[src/rtl/rgb2raw_pkg.sv]
// Shared types and constants for the Bayer mosaic encoder.
// Pattern codes and FSM state encodings.
package rgb2raw_pkg;

  localparam logic [1:0] PAT_RGGB = 2'd0;
  localparam logic [1:0] PAT_GRBG = 2'd1;
  localparam logic [1:0] PAT_GBRG = 2'd2;
  localparam logic [1:0] PAT_BGGR = 2'd3;

  typedef enum logic [1:0] {
    WAIT_SYNC = 2'd0,
    VBLANK    = 2'd1,
    ACTIVE    = 2'd2
  } state_t;

endpackage

[src/rtl/rgb2raw_if.sv]
// VGA-timed stream bundle: RGB in, raw Bayer out.
// master drives the RGB side, slave is the encoder.
interface rgb2raw_if #(
  parameter int DW = 8
) ();

  logic          i_vga_vsync;
  logic          i_vga_hsync;
  logic          i_vga_de;
  logic [DW-1:0] i_vga_r;
  logic [DW-1:0] i_vga_g;
  logic [DW-1:0] i_vga_b;
  logic          o_vga_vsync;
  logic          o_vga_hsync;
  logic          o_vga_de;
  logic [DW-1:0] raw_data;

  modport master (
    output i_vga_vsync, i_vga_hsync, i_vga_de,
    output i_vga_r, i_vga_g, i_vga_b,
    input  o_vga_vsync, o_vga_hsync, o_vga_de,
    input  raw_data
  );

  modport slave (
    input  i_vga_vsync, i_vga_hsync, i_vga_de,
    input  i_vga_r, i_vga_g, i_vga_b,
    output o_vga_vsync, o_vga_hsync, o_vga_de,
    output raw_data
  );

endinterface

[src/rtl/rgb2raw_line_chk.sv]
// Row/column counters, frame-start detect and
// per-frame line-length consistency check.
module raw_line_chk #(
  parameter int CNT_W = 16
) (
  input  logic             sclk,
  input  logic             s_rst,
  input  logic             vsync,
  input  logic             de,
  input  logic             active,
  output logic             frame_start,
  output logic             row_par,
  output logic             col_par,
  output logic [CNT_W-1:0] line_len,
  output logic [CNT_W-1:0] frame_lines,
  output logic             line_err
);

  localparam logic [CNT_W-1:0] CNT_MAX = '1;

  logic             vs_q;
  logic             de_q;
  logic             de_fall;
  logic             first_done;
  logic [CNT_W-1:0] row_cnt;
  logic [CNT_W-1:0] col_cnt;
  logic [CNT_W-1:0] ref_len;

  assign frame_start = vsync & ~vs_q;
  assign de_fall     = ~de & de_q;
  assign row_par     = row_cnt[0];
  assign col_par     = col_cnt[0];

  // previous vsync/de for edge detection
  always_ff @(posedge sclk) begin
    if (s_rst) begin
      vs_q <= 1'b0;
      de_q <= 1'b0;
    end else begin
      vs_q <= vsync;
      de_q <= de;
    end
  end

  // pixel column, saturating, cleared outside de
  always_ff @(posedge sclk) begin
    if (s_rst) begin
      col_cnt <= '0;
    end else if (!de) begin
      col_cnt <= '0;
    end else if (col_cnt != CNT_MAX) begin
      col_cnt <= col_cnt + 1'b1;
    end
  end

  // line index, saturating, held at 0 during vsync
  always_ff @(posedge sclk) begin
    if (s_rst) begin
      row_cnt <= '0;
    end else if (vsync) begin
      row_cnt <= '0;
    end else if (de_fall && row_cnt != CNT_MAX) begin
      row_cnt <= row_cnt + 1'b1;
    end
  end

  // frame stats; frame start wins over a same-cycle line end
  always_ff @(posedge sclk) begin
    if (s_rst) begin
      ref_len     <= '0;
      first_done  <= 1'b0;
      line_len    <= '0;
      frame_lines <= '0;
      line_err    <= 1'b0;
    end else if (frame_start) begin
      if (active) begin
        frame_lines <= row_cnt;
        line_len    <= ref_len;
      end
      line_err   <= 1'b0;
      first_done <= 1'b0;
    end else if (de_fall) begin
      if (!first_done) begin
        ref_len    <= col_cnt;
        first_done <= 1'b1;
      end else if (col_cnt != ref_len) begin
        line_err <= 1'b1;
      end
    end
  end

endmodule

[src/rtl/rgb2raw.sv]
// Bayer mosaic encoder: RGB VGA stream to 8-bit raw,
// one-cycle latency, partial frames after reset suppressed.
module rgb2raw
  import rgb2raw_pkg::*;
#(
  parameter int DW    = 8,
  parameter int CNT_W = 16
) (
  input  logic             sclk,
  input  logic             s_rst,
  rgb2raw_if.slave         vga,
  input  logic [1:0]       cfg_pattern,
  output logic [CNT_W-1:0] o_line_len,
  output logic [CNT_W-1:0] o_frame_lines,
  output logic             o_line_err
);

  state_t        state;
  state_t        state_nx;
  logic [1:0]    pat_q;
  logic [1:0]    pat_use;
  logic          frame_start;
  logic          row_par;
  logic          col_par;
  logic          py;
  logic          px;
  logic          emit;
  logic [DW-1:0] pix;

  raw_line_chk #(
    .CNT_W (CNT_W)
  ) u_chk (
    .sclk        (sclk),
    .s_rst       (s_rst),
    .vsync       (vga.i_vga_vsync),
    .de          (vga.i_vga_de),
    .active      (state == ACTIVE),
    .frame_start (frame_start),
    .row_par     (row_par),
    .col_par     (col_par),
    .line_len    (o_line_len),
    .frame_lines (o_frame_lines),
    .line_err    (o_line_err)
  );

  // state register
  always_ff @(posedge sclk) begin
    if (s_rst) state <= WAIT_SYNC;
    else       state <= state_nx;
  end

  // frame tracking: only emit once a full frame has begun
  always_comb begin
    state_nx = state;
    unique case (state)
      WAIT_SYNC: if (vga.i_vga_vsync)  state_nx = VBLANK;
      VBLANK:    if (!vga.i_vga_vsync) state_nx = ACTIVE;
      ACTIVE:    if (vga.i_vga_vsync)  state_nx = VBLANK;
      default:   state_nx = WAIT_SYNC;
    endcase
  end

  // pattern is frozen for the whole frame
  always_ff @(posedge sclk) begin
    if (s_rst)            pat_q <= 2'd0;
    else if (frame_start) pat_q <= cfg_pattern;
  end

  assign pat_use = frame_start ? cfg_pattern : pat_q;
  assign py      = (row_par & ~vga.i_vga_vsync) ^ pat_use[1];
  assign px      = col_par ^ pat_use[0];
  assign emit    = vga.i_vga_de && (state != WAIT_SYNC);

  // colour select by Bayer phase
  always_comb begin
    pix = vga.i_vga_g;
    unique case (1'b1)
      (!py && !px): pix = vga.i_vga_r;
      (py && px):   pix = vga.i_vga_b;
      default:      pix = vga.i_vga_g;
    endcase
  end

  // one-cycle output pipeline
  always_ff @(posedge sclk) begin
    if (s_rst) begin
      vga.o_vga_vsync <= 1'b0;
      vga.o_vga_hsync <= 1'b0;
      vga.o_vga_de    <= 1'b0;
      vga.raw_data    <= '0;
    end else begin
      vga.o_vga_vsync <= vga.i_vga_vsync;
      vga.o_vga_hsync <= vga.i_vga_hsync;
      vga.o_vga_de    <= emit;
      vga.raw_data    <= emit ? pix : '0;
    end
  end

endmodule

[src/flat_wrapper.sv]
// flat-port wrapper written by rule: the top's interface ports become plain ports
module rgb2raw_flat import rgb2raw_pkg::*;
#(
  parameter int DW    = 8,
  parameter int CNT_W = 16
)
  (sclk, s_rst, cfg_pattern, o_line_len, o_frame_lines, o_line_err, vga_i_vga_vsync, vga_i_vga_hsync, vga_i_vga_de, vga_i_vga_r, vga_i_vga_g, vga_i_vga_b, vga_o_vga_vsync, vga_o_vga_hsync, vga_o_vga_de, vga_raw_data);
  rgb2raw_if #(.DW(DW)) vga_i ();
  input  logic sclk;
  input  logic s_rst;
  input  logic [1:0] cfg_pattern;
  output logic [CNT_W-1:0] o_line_len;
  output logic [CNT_W-1:0] o_frame_lines;
  output logic o_line_err;
  input wire logic [$bits(vga_i.i_vga_vsync)-1:0] vga_i_vga_vsync;
  input wire logic [$bits(vga_i.i_vga_hsync)-1:0] vga_i_vga_hsync;
  input wire logic [$bits(vga_i.i_vga_de)-1:0] vga_i_vga_de;
  input wire logic [$bits(vga_i.i_vga_r)-1:0] vga_i_vga_r;
  input wire logic [$bits(vga_i.i_vga_g)-1:0] vga_i_vga_g;
  input wire logic [$bits(vga_i.i_vga_b)-1:0] vga_i_vga_b;
  output wire logic [$bits(vga_i.o_vga_vsync)-1:0] vga_o_vga_vsync;
  output wire logic [$bits(vga_i.o_vga_hsync)-1:0] vga_o_vga_hsync;
  output wire logic [$bits(vga_i.o_vga_de)-1:0] vga_o_vga_de;
  output wire logic [$bits(vga_i.raw_data)-1:0] vga_raw_data;
  assign vga_i.i_vga_vsync = vga_i_vga_vsync;
  assign vga_i.i_vga_hsync = vga_i_vga_hsync;
  assign vga_i.i_vga_de = vga_i_vga_de;
  assign vga_i.i_vga_r = vga_i_vga_r;
  assign vga_i.i_vga_g = vga_i_vga_g;
  assign vga_i.i_vga_b = vga_i_vga_b;
  assign vga_o_vga_vsync = vga_i.o_vga_vsync;
  assign vga_o_vga_hsync = vga_i.o_vga_hsync;
  assign vga_o_vga_de = vga_i.o_vga_de;
  assign vga_raw_data = vga_i.raw_data;
  rgb2raw #(.DW(DW), .CNT_W(CNT_W)) u_core (.sclk(sclk), .s_rst(s_rst), .vga(vga_i), .cfg_pattern(cfg_pattern), .o_line_len(o_line_len), .o_frame_lines(o_frame_lines), .o_line_err(o_line_err));
endmodule
[config.mk]
export PLATFORM = ihp-sg13g2
export DESIGN_NAME = rgb2raw_flat
export DESIGN_NICKNAME = d
export VERILOG_FILES = /design/src/rtl/rgb2raw_pkg.sv /design/src/rtl/rgb2raw_if.sv /design/src/rtl/rgb2raw_line_chk.sv /design/src/rtl/rgb2raw.sv /design/src/flat_wrapper.sv
export SDC_FILE = /design/constraint.sdc
export NUM_CORES = 1
export LEC_CHECK = 0
export ABC_AREA = 1
export BUFFER_PORTS_ARGS = -buffer_cell sg13g2_buf_2
export CAP_MARGIN = 10
export CORE_MARGIN = 20
export CORE_UTILIZATION = 57
export CTS_BUF_LIST = sg13g2_buf_4 sg13g2_buf_8 sg13g2_buf_16
export CTS_CLUSTER_SIZE = 7
export DETAILED_ROUTE_END_ITERATION = 12
export GPL_TIMING_DRIVEN = 0
export PLACE_DENSITY = 0.93
export SLEW_MARGIN = 5
export SYNTH_ARGS = -nofsm -noshare
export SYNTH_HDL_FRONTEND = slang
export SYNTH_SLANG_ARGS = --single-unit
[constraint.sdc]
create_clock -name sclk -period 2.05 [get_ports sclk]
set_clock_uncertainty 0.2 [all_clocks]
set_input_delay 0.1025 -clock sclk [delete_from_list [all_inputs] [get_ports sclk]]
set_output_delay 0.1025 -clock sclk [all_outputs]
set_load 0.005 [all_outputs]
# Word-level counts from Yosys, hierarchy flattened
# Index checks and enable logic that the tools add are counted.
dict set report op_classes {
  addsub 2
  n_mul 0
  div_mod_pow 0
  n_lt_le_gt_ge 0
  eq_ne 7
  shift 0
  muxes 5
  n_bitwise 11
  n_reduce_logical 17
}
# op n
set ops {}
lappend ops {{adder 16 x 1 -> 16 bit, second input constant} 2}
lappend ops {{inequality test 16 bit, second input constant} 2}
lappend ops {{inequality test 16 bit} 1}
lappend ops {{case mux 8 bit (2 select lines)} 1}
lappend ops {{OR reduction 2 bit} 5}
lappend ops {{two-way mux 2 bit} 3}
lappend ops {{NOT 1 bit} 6}
lappend ops {{AND reduction 3 bit} 2}
lappend ops {{logical AND 1 bit} 4}
lappend ops {{case mux 2 bit (2 select lines)} 1}
lappend ops {{AND reduction 2 bit} 2}
lappend ops {{AND 1 bit} 3}
lappend ops {{== test 2 x 1 -> 1 bit, second input constant} 1}
lappend ops {{== test 2 bit, second input constant} 1}
lappend ops {{zero test 1 bit} 2}
lappend ops {{zero test 2 bit} 1}
lappend ops {{inequality test 2 x 1 -> 1 bit, second input constant} 1}
lappend ops {{inequality test 2 bit, second input constant} 1}
lappend ops {{nonzero test 2 bit} 1}
lappend ops {{bitwise XOR 1 bit} 2}
dict set report word_totals {
  register_bits 98
  latchBits 0
  ramBits 0
  rom_bits 0
  input_bits 31
  output_inout_bits 44
  wordCells 56
  mem_count 0
}

# Depth between registers and ports, before layout
# Gate-level depths: netlist of run 1.
dict set report logic_depth {
  word_depth 7
  mapped_depth 15
  mapped_depth_nobuf 13
}

# Hierarchy
# Synthesis of run 1 repeated with hierarchy kept, for this count alone.
dict set report unflattened {
  hier_cells 510
  area_unflattened_um2 8523.9
}
# module instances cells_per_inst area_each_um2 seq_area_each_um2
set by_module_without_submodules {}
lappend by_module_without_submodules {raw_line_chk 1 411 7061.5 4115.1}
lappend by_module_without_submodules {rgb2raw 1 99 1462.4 734.8}

# Worst setup path before layout of run 1
# No wires, ideal clock.
dict set report synth_path {
  path_type {register -> register}
  start {register u_core.u_chk.col_cnt[0]}
  end {register u_core.u_chk.col_cnt[10]}
  setup_time_ns 0.128
  arrival_ns 1.478
  slack_ns 0.244
  path_stages_with_launch 16
  path_buffers 3
  period_less_slack_ns 1.806
  path_cell_list {dfrbpq_1 > buf_16 > nand3_1 > nor2_2 > nand2_2 > nor2_2 > nand3_1 > nor2_2 > nand2_2 > nor2b_2 > nand2_2 > nor3_2 > nand3_1 > buf_4 > buf_16 > a21oi_2}
}
dict set report synth_between {
  elab_chain_len 1
  elab_cells_between_ends 2
  cone_classes {add/sub (1); eq/ne (1)}
}
# item line
set synth_rtl {}
lappend synth_rtl {{from (decl)} rgb2raw_line_chk.sv:26} ;# logic [CNT_W-1:0] col_cnt;
lappend synth_rtl {{from (signal assigned)} rgb2raw_line_chk.sv:52} ;# col_cnt <= col_cnt + 1'b1;
lappend synth_rtl {{adder 16 x 1 -> 16 bit or inequality test 16 bit (tied branches)} {rgb2raw_line_chk.sv:52, rgb2raw_line_chk.sv:51}}
# Parallel ways exist; a longest one is shown, timed or not.
# A chain may end at the register's enable or synchronous reset.

# Worst setup path after layout of run 1
dict set report layout_path {
  start {register u_core.u_chk.col_cnt[2]}
  end {register u_core.u_chk.col_cnt[10]}
}
# The elaborated chain is that of the path after synthesis.

==> run_results.csv, run 1 <==
group,metric,value,unit
floorplanning,die_width,162,microns
placed_design,gp_congestion,0.602,
power_and_ir_drop,p_per_area,392,nW/um^2
setup_path,crit_chain,"nand3_1 > nor2_2 > nand2_2 > nor2_2 > nand3_1 > nor2_2 > nand2_2 > buf_1 > buf_1 > buf_1 > buf_1 > buf_1 > buf_1 > buf_1 > buf_1 > buf_1 > xor2_1 > a21oi_2",
setup_path,arrival,2.23,ns
setup_path,worstPathRequired,2.18,ns
setup_path,path_buf_inv,9,
timing,drv_slew,0,
routing,vias,5507,
setup_path,cpMaxStageDelayCell,"dfrbpq_2",
logic_synthesis,synthCells,510,
floorplanning,initial_core_util,59.6,%
placed_design,place_area,10000,sq um
clocking,clockBufferDepth,2,
logic_synthesis,synth_top_cells_by_area,"dfrbpq_1 57%, a21oi_1 8.5%, o21ai_1 5.7%, inv_1 5.3%, xnor2_1 4.1%",
floorplanning,pin_count,75,
clocking,clockRootBuffer,"buf_4",
timing,rsz0062_at_grt,"yes",
setup_path,path_depth,18,
placed_design,hpwl,12300,microns
routing,wl_metal2,12000,microns
grt,grt_usage,12.9,%
logic_synthesis,syn_area,8480,sq um
floorplanning,core,14200,sq um
timing,setup_tns,-0.0485,ns
logic_synthesis,yosysWarnings,1,
outcome,outcome,"finished with violations",
timing,setup_viol,2,
clocking,cts_tree,"done",
timing,slew-limit-headroom,86.5,%
setup_path,worst_r2r_path_depth,18,
grt,gr-total-overflow,0,
setup_path,critical_path_class,"flop to flop",
power_and_ir_drop,irDropWorstVdd,0.00720,V
routing,wire_per_inst,30.0,microns
timing,final.period_utilization,102,%
timing,tightestPinTransition,0.339,ns
flow_run,drv_cap,0,
timing,drv_fanout,1,
clocking,clock_sinks,98,
setup_path,worstSetupEndpointType,"flop",
routing,metal4_length,4370,microns
clocking,cts_made_buffers,17,
power_and_ir_drop,p_leak,247,nW
grt,grt_pass1_vias,5234,
routing,viasPerCell,6.37,
logic_synthesis,seq_area_frac_synth,56.6,%
setup_path,critPathTopFamily,"simple AND/OR/NAND/NOR gates",
cells_and_area,drive_above_1_share,15.7,%
cells_and_area,finalNetCount,884,
floorplanning,die_h,162,microns
setup_path,worstPathMaxFanout,4,
outcome,violations,"max-fanout violations, negative setup slack",
floorplanning,num_tap_cells,0,
floorplanning,dieArea,26200,sq um
cells_and_area,antenna_cells,0,
routing,drt_wl_total,26000,microns
floorplanning,row_count,31,
cells_and_area,design_area,12200,sq um
hold_path,hp-class,"input pin to flop",
grt,grt_pass1_wl,37300,microns
cells_and_area,syn_to_final_growth,44.3,%
clocking,htreeDepth,4,
logic_synthesis,synth_seq_cells,98,
timing,layout_setup_ws,-0.0470,ns
routing,drc,0,
timing,fmax,0.477,GHz
grt,antenna_found_initial,0,
routing,metal3WireLength,9420,microns
timing,hold_viol,0,
logic_synthesis,yosys.area.top_type,"dfrbpq_1",
routing,first_iter_violations,600,
routing,dr.pass1.iters,5,
hold_path,holdPathStages,4,
routing,ant_nets,0,
timing,fin_crit,2.10,ns
clocking,clk_latency,0.47,ns
logic_synthesis,yosysTopAreaCellShare,56.6,%
logic_synthesis,yosysUniqueCellTypes,29,
logic_synthesis,synth.avg_cell_area,16.6,sq um
placed_design,port_buffers,73,
grt,grt_max_degree,17,
setup_path,slowest_delay,0.21,ns
setup_path,worstSetupStartpointType,"flop",
clocking,path_clk_slew,0.04,ns
setup_path,path_common_cell,"buf_1",
## metrics by stage
step                      hold slack [ns]  worst slack [ns]  util (%)  instances  total power, mW
after floorplan                  -0.00737             0.244         -        607             2.80
after global placement             0.0644            0.0933      69.2        680             2.86
after detailed placement           0.0645            -0.256      70.4        703             2.87
after CTS                         0.00889           0.00777      84.8        852             4.73
after global routing               0.0300            -0.122      86.0        865             4.88
final                              0.0514           -0.0470      86.0        865             4.79
## Yosys cell counts (all sizes together)
master / instances
xor2: 2
nor4: 1
o21ai: 53
nand2b: 13
dfrbpq: 98
nor2b: 3
a21oi: 89
a22oi: 11
nand2: 46
nand3: 15
tiehi: 1
a221oi: 2
nand3b: 2
xnor2: 24
inv: 83
nor2: 23
and2: 4
nor3: 8
buf: 27
nand4: 5
## state kept, by name, summed over array words and instances (netlist names)
| signal | count |
|---|---|
| u_core.u_chk.line_err | 1 |
| u_core.pat_q | 2 |
| u_core.u_chk.ref_len | 16 |
| u_core.u_chk.col_cnt | 16 |
| u_core.u_chk.de_q | 1 |
| u_core.u_chk.frame_lines | 16 |
| u_core.vga.o_vga_de | 1 |
| u_core.vga.o_vga_vsync | 1 |
| u_core.u_chk.line_len | 16 |
| u_core.vga.raw_data | 8 |
| u_core.state | 2 |
| u_core.u_chk.first_done | 1 |
| u_core.u_chk.row_cnt | 16 |
| u_core.vga.o_vga_hsync | 1 |
## routing by layer
layer   global-route usage (%)  part of all wire (%)  vias up
Metal5                       0                  0.76        -
Metal4                    4.00                    17       41
Metal3                    16.1                    36      588
Metal2                    34.3                    46     2530
Metal1                       -                     -     2348
## final cells by class
| class | instances | area [sq um] |
|---|---|---|
| Buffer | 25 | 243 |
| Clock buffer | 17 | 740 |
| Clock inverter | 14 | 76.2 |
| Fill cell | 374 | 2000 |
| Inverter | 83 | 454 |
| Multi-Input combinational cell | 301 | 2940 |
| Sequential cell | 98 | 4810 |
| Tie cell | 98 | 711 |
| Timing Repair Buffer | 229 | 2260 |
## worst min-delay path, delay by kind of cell
family | cells | cell delay [ns]
buffers and inverters | 2 | 0.43
AOI/OAI and AO/OA | 2 | 0.14
## layout by cell type (no fill, tap or decap), types with 2 or more instances in the layout
master           n
o21ai_1         53
nor2_1          19
a21oi_2         11
nand4_1          5
dfrbpq_1        91
nand2_1         39
dfrbpq_2         7
a21oi_1         78
buf_16          18
nand2_2          7
xor2_1           2
buf_2           75
dlygate4sd3_1   45
inv_1           96
and2_1           4
a221oi_1         2
a22oi_1         11
nand2b_1        13
nor3_1           3
tiehi           98
nor2b_2          2
buf_1          127
nor2_2           4
nor3_2           5
nand3_1         15
nand3b_1         2
xnor2_1         24
buf_4            6
## logic make-up after synthesis
group                     synth area share [%]
DFF                                       56.6
buffers and inverters                     8.95
xor gates and xnor gates                  4.45
and+or+nand+nor                           12.3
AOI/OAI and AO/OA                         17.6
other                                   0.0856
## power by group
part	total [mW]	internal, mW	switching [mW]
clock network	1.84	1.22	0.624
registers	2.65	2.63	0.0185
logic	0.301	0.137	0.163
total	4.79	3.99	0.806
## timing repair
action	CTS	global route
hold buffers	44	1
pin swaps	11	14
setup buffers	77	27
setup endpoints to repair	25	36
endpoints found under the hold margin	46	1
resized for setup	6	18
## worst paths after layout
check,startpoint,to,slack [ns]
worst min-delay path,vga_i_vga_r[4],u_core.vga.raw_data[4],0.05
worst min register to register,u_core.u_chk.frame_lines[8],u_core.u_chk.frame_lines[8],0.09
worst max-delay path,u_core.u_chk.col_cnt[2],u_core.u_chk.col_cnt[10],-0.05
worst max register to register,u_core.u_chk.col_cnt[2],u_core.u_chk.col_cnt[10],-0.05
Note: power is estimated with default switching activity, not from simulation.
==> run 2: changes to the inputs <==
- CORE_ASPECT_RATIO: not set -> 0.75
- PLACE_DENSITY: 0.93 -> 0.86
==> run 2 against run 1 <==
  * The flow still finishes with violations (max-fanout violations, negative setup slack)
  * Worst setup slack worse by 0.14 ns
  * Global-route usage down 2.2 points
  * Sequential share of layout area about the same
  * Critical path type unchanged
==> run_results.csv, run 2 (synthesized netlist as in run 1, its figures left out) <==
group,metric,value,unit
outcome,outcome,"finished with violations",
outcome,violations,"max-fanout violations, negative setup slack",
grt,grt_pass1_wl,32000,microns
setup_path,slowest_delay,0.22,ns
power_and_ir_drop,p_leak,243,nW
setup_path,worstSetupEndpointType,"flop",
floorplanning,pin_count,75,
cells_and_area,final_common_cell,"buf_1",
placed_design,gp_congestion,0.603,
routing,drc,0,
clocking,clock_sinks,98,
hold_path,holdPathStages,2,
floorplanning,dieArea,26300,sq um
floorplanning,die_width,181,microns
grt,grt_max_degree,17,
grt,grt_usage,10.7,%
timing,setup_viol,29,
setup_path,worstSetupStartpoint,"u_core.u_chk.row_cnt[1]",
routing,vias,5277,
cells_and_area,fill_cells,446,
timing,hold_ws,0.0861,ns
clocking,clockBufferDepth,2,
setup_path,crit_chain,"nand2_2 > buf_1 > nor3_2 > nand4_1 > buf_1 > buf_1 > buf_1 > buf_1 > buf_1 > buf_1 > buf_1 > buf_1 > buf_1 > buf_1 > buf_1 > buf_1 > nor3_2 > nand2_2 > nand2_1 > nor2b_1",
routing,viasPerCell,6.15,
setup_path,cpMaxStageDelayCell,"dfrbpq_2",
clocking,htreeDepth,4,
routing,ant_nets,0,
setup_path,worst_r2r_path_depth,20,
timing,slew-limit-headroom,89.1,%
clocking,cts_tree,"done",
placed_design,hpwl,12500,microns
timing,final.period_utilization,109,%
setup_path,path_common_cell,"buf_1",
power_and_ir_drop,irDropWorstVdd,0.0196,V
placed_design,place_ws,-0.197,ns
cells_and_area,multi_input_area,2970,sq um
clocking,clk_latency,0.30,ns
timing,drv_slew,0,
timing,fin_crit,2.24,ns
cells_and_area,syn_to_final_growth,44.3,%
cells_and_area,final_cell_mix,"123 x buf_1, 98 x tiehi, 95 x inv_1",
setup_path,worstSetupStartpointType,"flop",
grt,grt_pass1_vias,4652,
cells_and_area,ff_latch_area,4810,sq um
timing,rsz0062_at_grt,"yes",
routing,dr.pass1.iters,4,
placed_design,port_buffers,73,
grt,antenna_found_initial,0,
clocking,path_clk_slew,0.03,ns
routing,first_iter_violations,550,
flow_run,drv_cap,0,
setup_path,reg2reg_from,"u_core.u_chk.row_cnt[1]",
timing,tightestPinTransition,0.273,ns
floorplanning,die_h,146,microns
routing,wire_per_inst,28.8,microns
floorplanning,core,14400,sq um
clocking,clockRootBuffer,"buf_8",
grt,gr-total-overflow,0,
timing,fmax,0.447,GHz
hold_path,hp-class,"flop to flop",
floorplanning,num_tap_cells,0,
setup_path,arrival,2.20,ns
timing,drv_fanout,1,
routing,drt_wl_total,24800,microns
setup_path,worstPathMaxFanout,4,
timing,layout_setup_ws,-0.187,ns
floorplanning,initial_core_util,59.1,%
cells_and_area,antenna_cells,0,
floorplanning,row_count,27,
setup_path,worstPathRequired,2.01,ns
setup_path,critical_path_class,"flop to flop",
timing,hold_viol,0,
cells_and_area,finalNetCount,877,
cells_and_area,drive_above_1_share,17.2,%
clocking,cts_made_buffers,17,
hold_path,min-delay-start,"u_core.u_chk.frame_lines[12]",
power_and_ir_drop,p_per_area,390,nW/um^2
## run 2: changes by cell type in the layout (fill, tap and decap cells not counted), sizes merged
cell / change
buf: +3
dlygate4sd3: -10
## run 2: worst max-delay path, delay by kind of cell (launching register included)
kind	cells	cell delay [ns]
flops	1	0.22
buf+inv	13	0.93
simple gates	7	0.75
## run 2: per-layer routing
| metal | global-route usage, % | wire [microns] |
|---|---|---|
| Metal5 | 0 | 62 |
| Metal4 | 1.39 | 3360 |
| Metal3 | 15.5 | 9820 |
| Metal2 | 27.4 | 11500 |
## run 2: cell type report
type / count / area share, %
clock inverter: 14 / 0.623
clock buffer: 17 / 6.13
timing repair buffer: 220 / 17.5
tie: 98 / 5.82
multi-input combinational: 301 / 24.3
sequential: 98 / 39.3
inverter: 83 / 3.72
buffer: 27 / 2.55
## run 2: path summary, 6_finish.rpt
| check | endpoint | slack [ns] |
|---|---|---|
| worst max-delay path | u_core.u_chk.row_cnt[8] | -0.19 |
| worst min-delay path | u_core.u_chk.frame_lines[12] | 0.09 |
| worst max register to register | u_core.u_chk.row_cnt[8] | -0.19 |
| worst min register to register | u_core.u_chk.frame_lines[12] | 0.09 |
## run 2: power by group
group | total [mW] | internal [mW] | switching [mW]
Clock | 1.82 | 1.19 | 0.635
Combinational | 0.292 | 0.135 | 0.157
Sequential | 2.66 | 2.64 | 0.0174
## run 2: metrics by stage
step                power [mW]  utilization [%]  std cells  instance area [sq um]  setup TNS, ns
CTS                       4.71             82.4        826                  11800              0
global route              4.87             85.2        858                  12200          -5.83
detailed placement        2.87             69.8        703                  10000          -1.94
floorplan                 2.80                -        607                   9180              0
global placement          2.86             68.6        680                   9840              0
finish                    4.77             85.2        858                  12200          -3.38
## run 2: what timing repair did
action / in CTS / in global routing
setup endpoints to repair: 18 / 36
hold buffers: 35 / 0
setup buffers: 57 / 42
endpoints found under the hold margin: 23 / 0
pin swaps: 7 / 17
gates resized for setup: 3 / 34
==> run 3: changes to the inputs <==
- PLACE_DENSITY: 0.86 -> not set
- PLACE_DENSITY_LB_ADDON: not set -> 0.15
==> run 3 against run 2 <==
  * Via count shrank 17%
  * Sequential power is essentially flat
  * Worst setup slack gained 0.25 ns
  * Power shrank 1.6%
  * Cell count shrank 5.1%
  * The flow finishes with violations (max-fanout violations)
==> run_results.csv, run 3 (synthesized netlist as in run 1, its figures left out) <==
group,metric,value,unit
outcome,outcome,"finished with violations",
outcome,violations,"max-fanout violations",
power_and_ir_drop,p_per_area,398,nW/um^2
clocking,cts_tree,"done",
power_and_ir_drop,p_leak,249,nW
power_and_ir_drop,irDropWorstVdd,0.00468,V
routing,viasPerCell,5.36,
routing,drc,0,
cells_and_area,syn_to_final_growth,39.0,%
floorplanning,dieArea,26300,sq um
timing,hold_ws,0.0846,ns
placed_design,dp.cells,703,
floorplanning,num_tap_cells,0,
clocking,clock_sinks,98,
power_and_ir_drop,switching_share,15.6,%
routing,dr.pass1.iters,4,
clocking,path_clk_slew,0.03,ns
routing,wire_per_inst,22.9,microns
timing,setup_viol,0,
timing,fmax,0.503,GHz
cells_and_area,antenna_cells,0,
cells_and_area,finalNetCount,833,
placed_design,port_buffers,73,
setup_path,worstPathRequired,2.03,ns
floorplanning,row_count,27,
power_and_ir_drop,p_int,3.96,mW
power_and_ir_drop,clockPowerShare,37.7,%
power_and_ir_drop,p_comb_share,5.8,%
setup_path,arrival,1.97,ns
cells_and_area,final_common_cell,"tiehi",
placed_design,hpwl,12600,microns
timing,drv_slew,0,
clocking,htreeDepth,4,
routing,vias,4363,
setup_path,critical_path_class,"flop to flop",
clocking,clockRootBuffer,"buf_8",
timing,final.period_utilization,96.9,%
timing,tightestPinTransition,0.263,ns
routing,drt_wl_total,18600,microns
clocking,clk_latency,0.30,ns
clocking,cts_made_buffers,17,
grt,grt_pass1_vias,4329,
floorplanning,pin_count,75,
timing,drv_fanout,1,
timing,fin_crit,1.99,ns
floorplanning,die_h,146,microns
floorplanning,initial_core_util,59.1,%
floorplanning,core,14400,sq um
setup_path,worstSetupStartpointType,"flop",
setup_path,worstPathMaxFanout,8,
clocking,clockBufferDepth,2,
grt,grt_pass1_wl,28200,microns
cells_and_area,drive_above_1_share,16.5,%
power_and_ir_drop,pwr-share-seq,56.6,%
grt,grt_usage,9.31,%
placed_design,gp_congestion,0.604,
grt,antenna_found_initial,0,
timing,slew-limit-headroom,89.5,%
routing,first_iter_violations,253,
routing,ant_nets,0,
cells_and_area,final_cells,814,
timing,hold_viol,0,
grt,gr-total-overflow,0,
flow_run,drv_cap,0,
floorplanning,die_width,181,microns
power_and_ir_drop,switchingPower,734,uW
hold_path,hp-class,"flop to flop",
cells_and_area,final_cell_mix,"98 x tiehi, 95 x inv_1, 94 x dfrbpq_1",
grt,grt_max_degree,17,
setup_path,worstSetupEndpointType,"flop",
[run 3: critical path: stages (launching register included)]
cell and delay (ns):
dfrbpq_2 0.21, nand2_2 0.08, nor3_2 0.11, nand4_1 0.11, buf_2 0.11, nor3_2 0.12, nand3_1 0.14, buf_1 0.10
nor3_2 0.10, nand3_1 0.10, buf_2 0.11, buf_4 0.08, buf_2 0.12, a21oi_1 0.08, and2_1 0.10
[run 3: metal layers]
metal	wire, microns	share of wire, %	global-route usage (%)
Metal2	9480	51	23.0
Metal5	0	0	0
Metal4	893	4.8	0.206
Metal3	8270	44	15.0
[run 3: per-stage QoR]
stage          power, mW  setup WS [ns]  utilization [%]  cell area, sq um  TNS (ns)
6_report            4.69         0.0629             82.1             11800         0
4_1_cts             4.70         0.0126             80.2             11500         0
3_3_place_gp        2.86          0.107             68.6              9840         0
5_1_grt             4.82        -0.0230             82.1             11800   -0.0630
2_1_floorplan       2.80          0.244                -              9180         0
3_5_place_dp        2.88         -0.186             69.8             10000     -2.53
[run 3: power by group through the flow]
stage / combinational, mW / sequential (mW) / clock, mW
floorplan: 0.126 / 2.67 / 0
global placement: 0.184 / 2.68 / 0
detailed placement: 0.198 / 2.68 / 0
CTS: 0.253 / 2.65 / 1.79
global route: 0.297 / 2.66 / 1.87
finish: 0.271 / 2.66 / 1.77
[run 3: layout make-up]
class                   count  area, sq um
plain buffers              27          307
clock buffers              17          749
clock inverters            14         76.2
fillers                   545         2570
inverters                  83          455
multi-input cells         301         2920
flip-flops and latches     98         4810
tie cells                  98          711
repair buffers            176         1760
[run 3: repair_timing]
item	CTS	global route
hold endpoints to repair	21	0
setup endpoints to repair	18	30
hold buffers	35	0
cloned	0	0
pin swaps	7	13
gates resized for setup	5	11
setup buffers	13	33
[run 3: final timing paths]
check | endpoint | startpoint | cells past startpoint | slack [ns]
setup / recovery | u_core.u_chk.row_cnt[5] | u_core.u_chk.row_cnt[1] | 14 | 0.06
hold / removal | u_core.u_chk.frame_lines[4] | u_core.u_chk.frame_lines[4] | 2 | 0.08
setup reg to reg | u_core.u_chk.row_cnt[5] | u_core.u_chk.row_cnt[1] | 14 | 0.06
hold reg to reg | u_core.u_chk.frame_lines[4] | u_core.u_chk.frame_lines[4] | 2 | 0.08
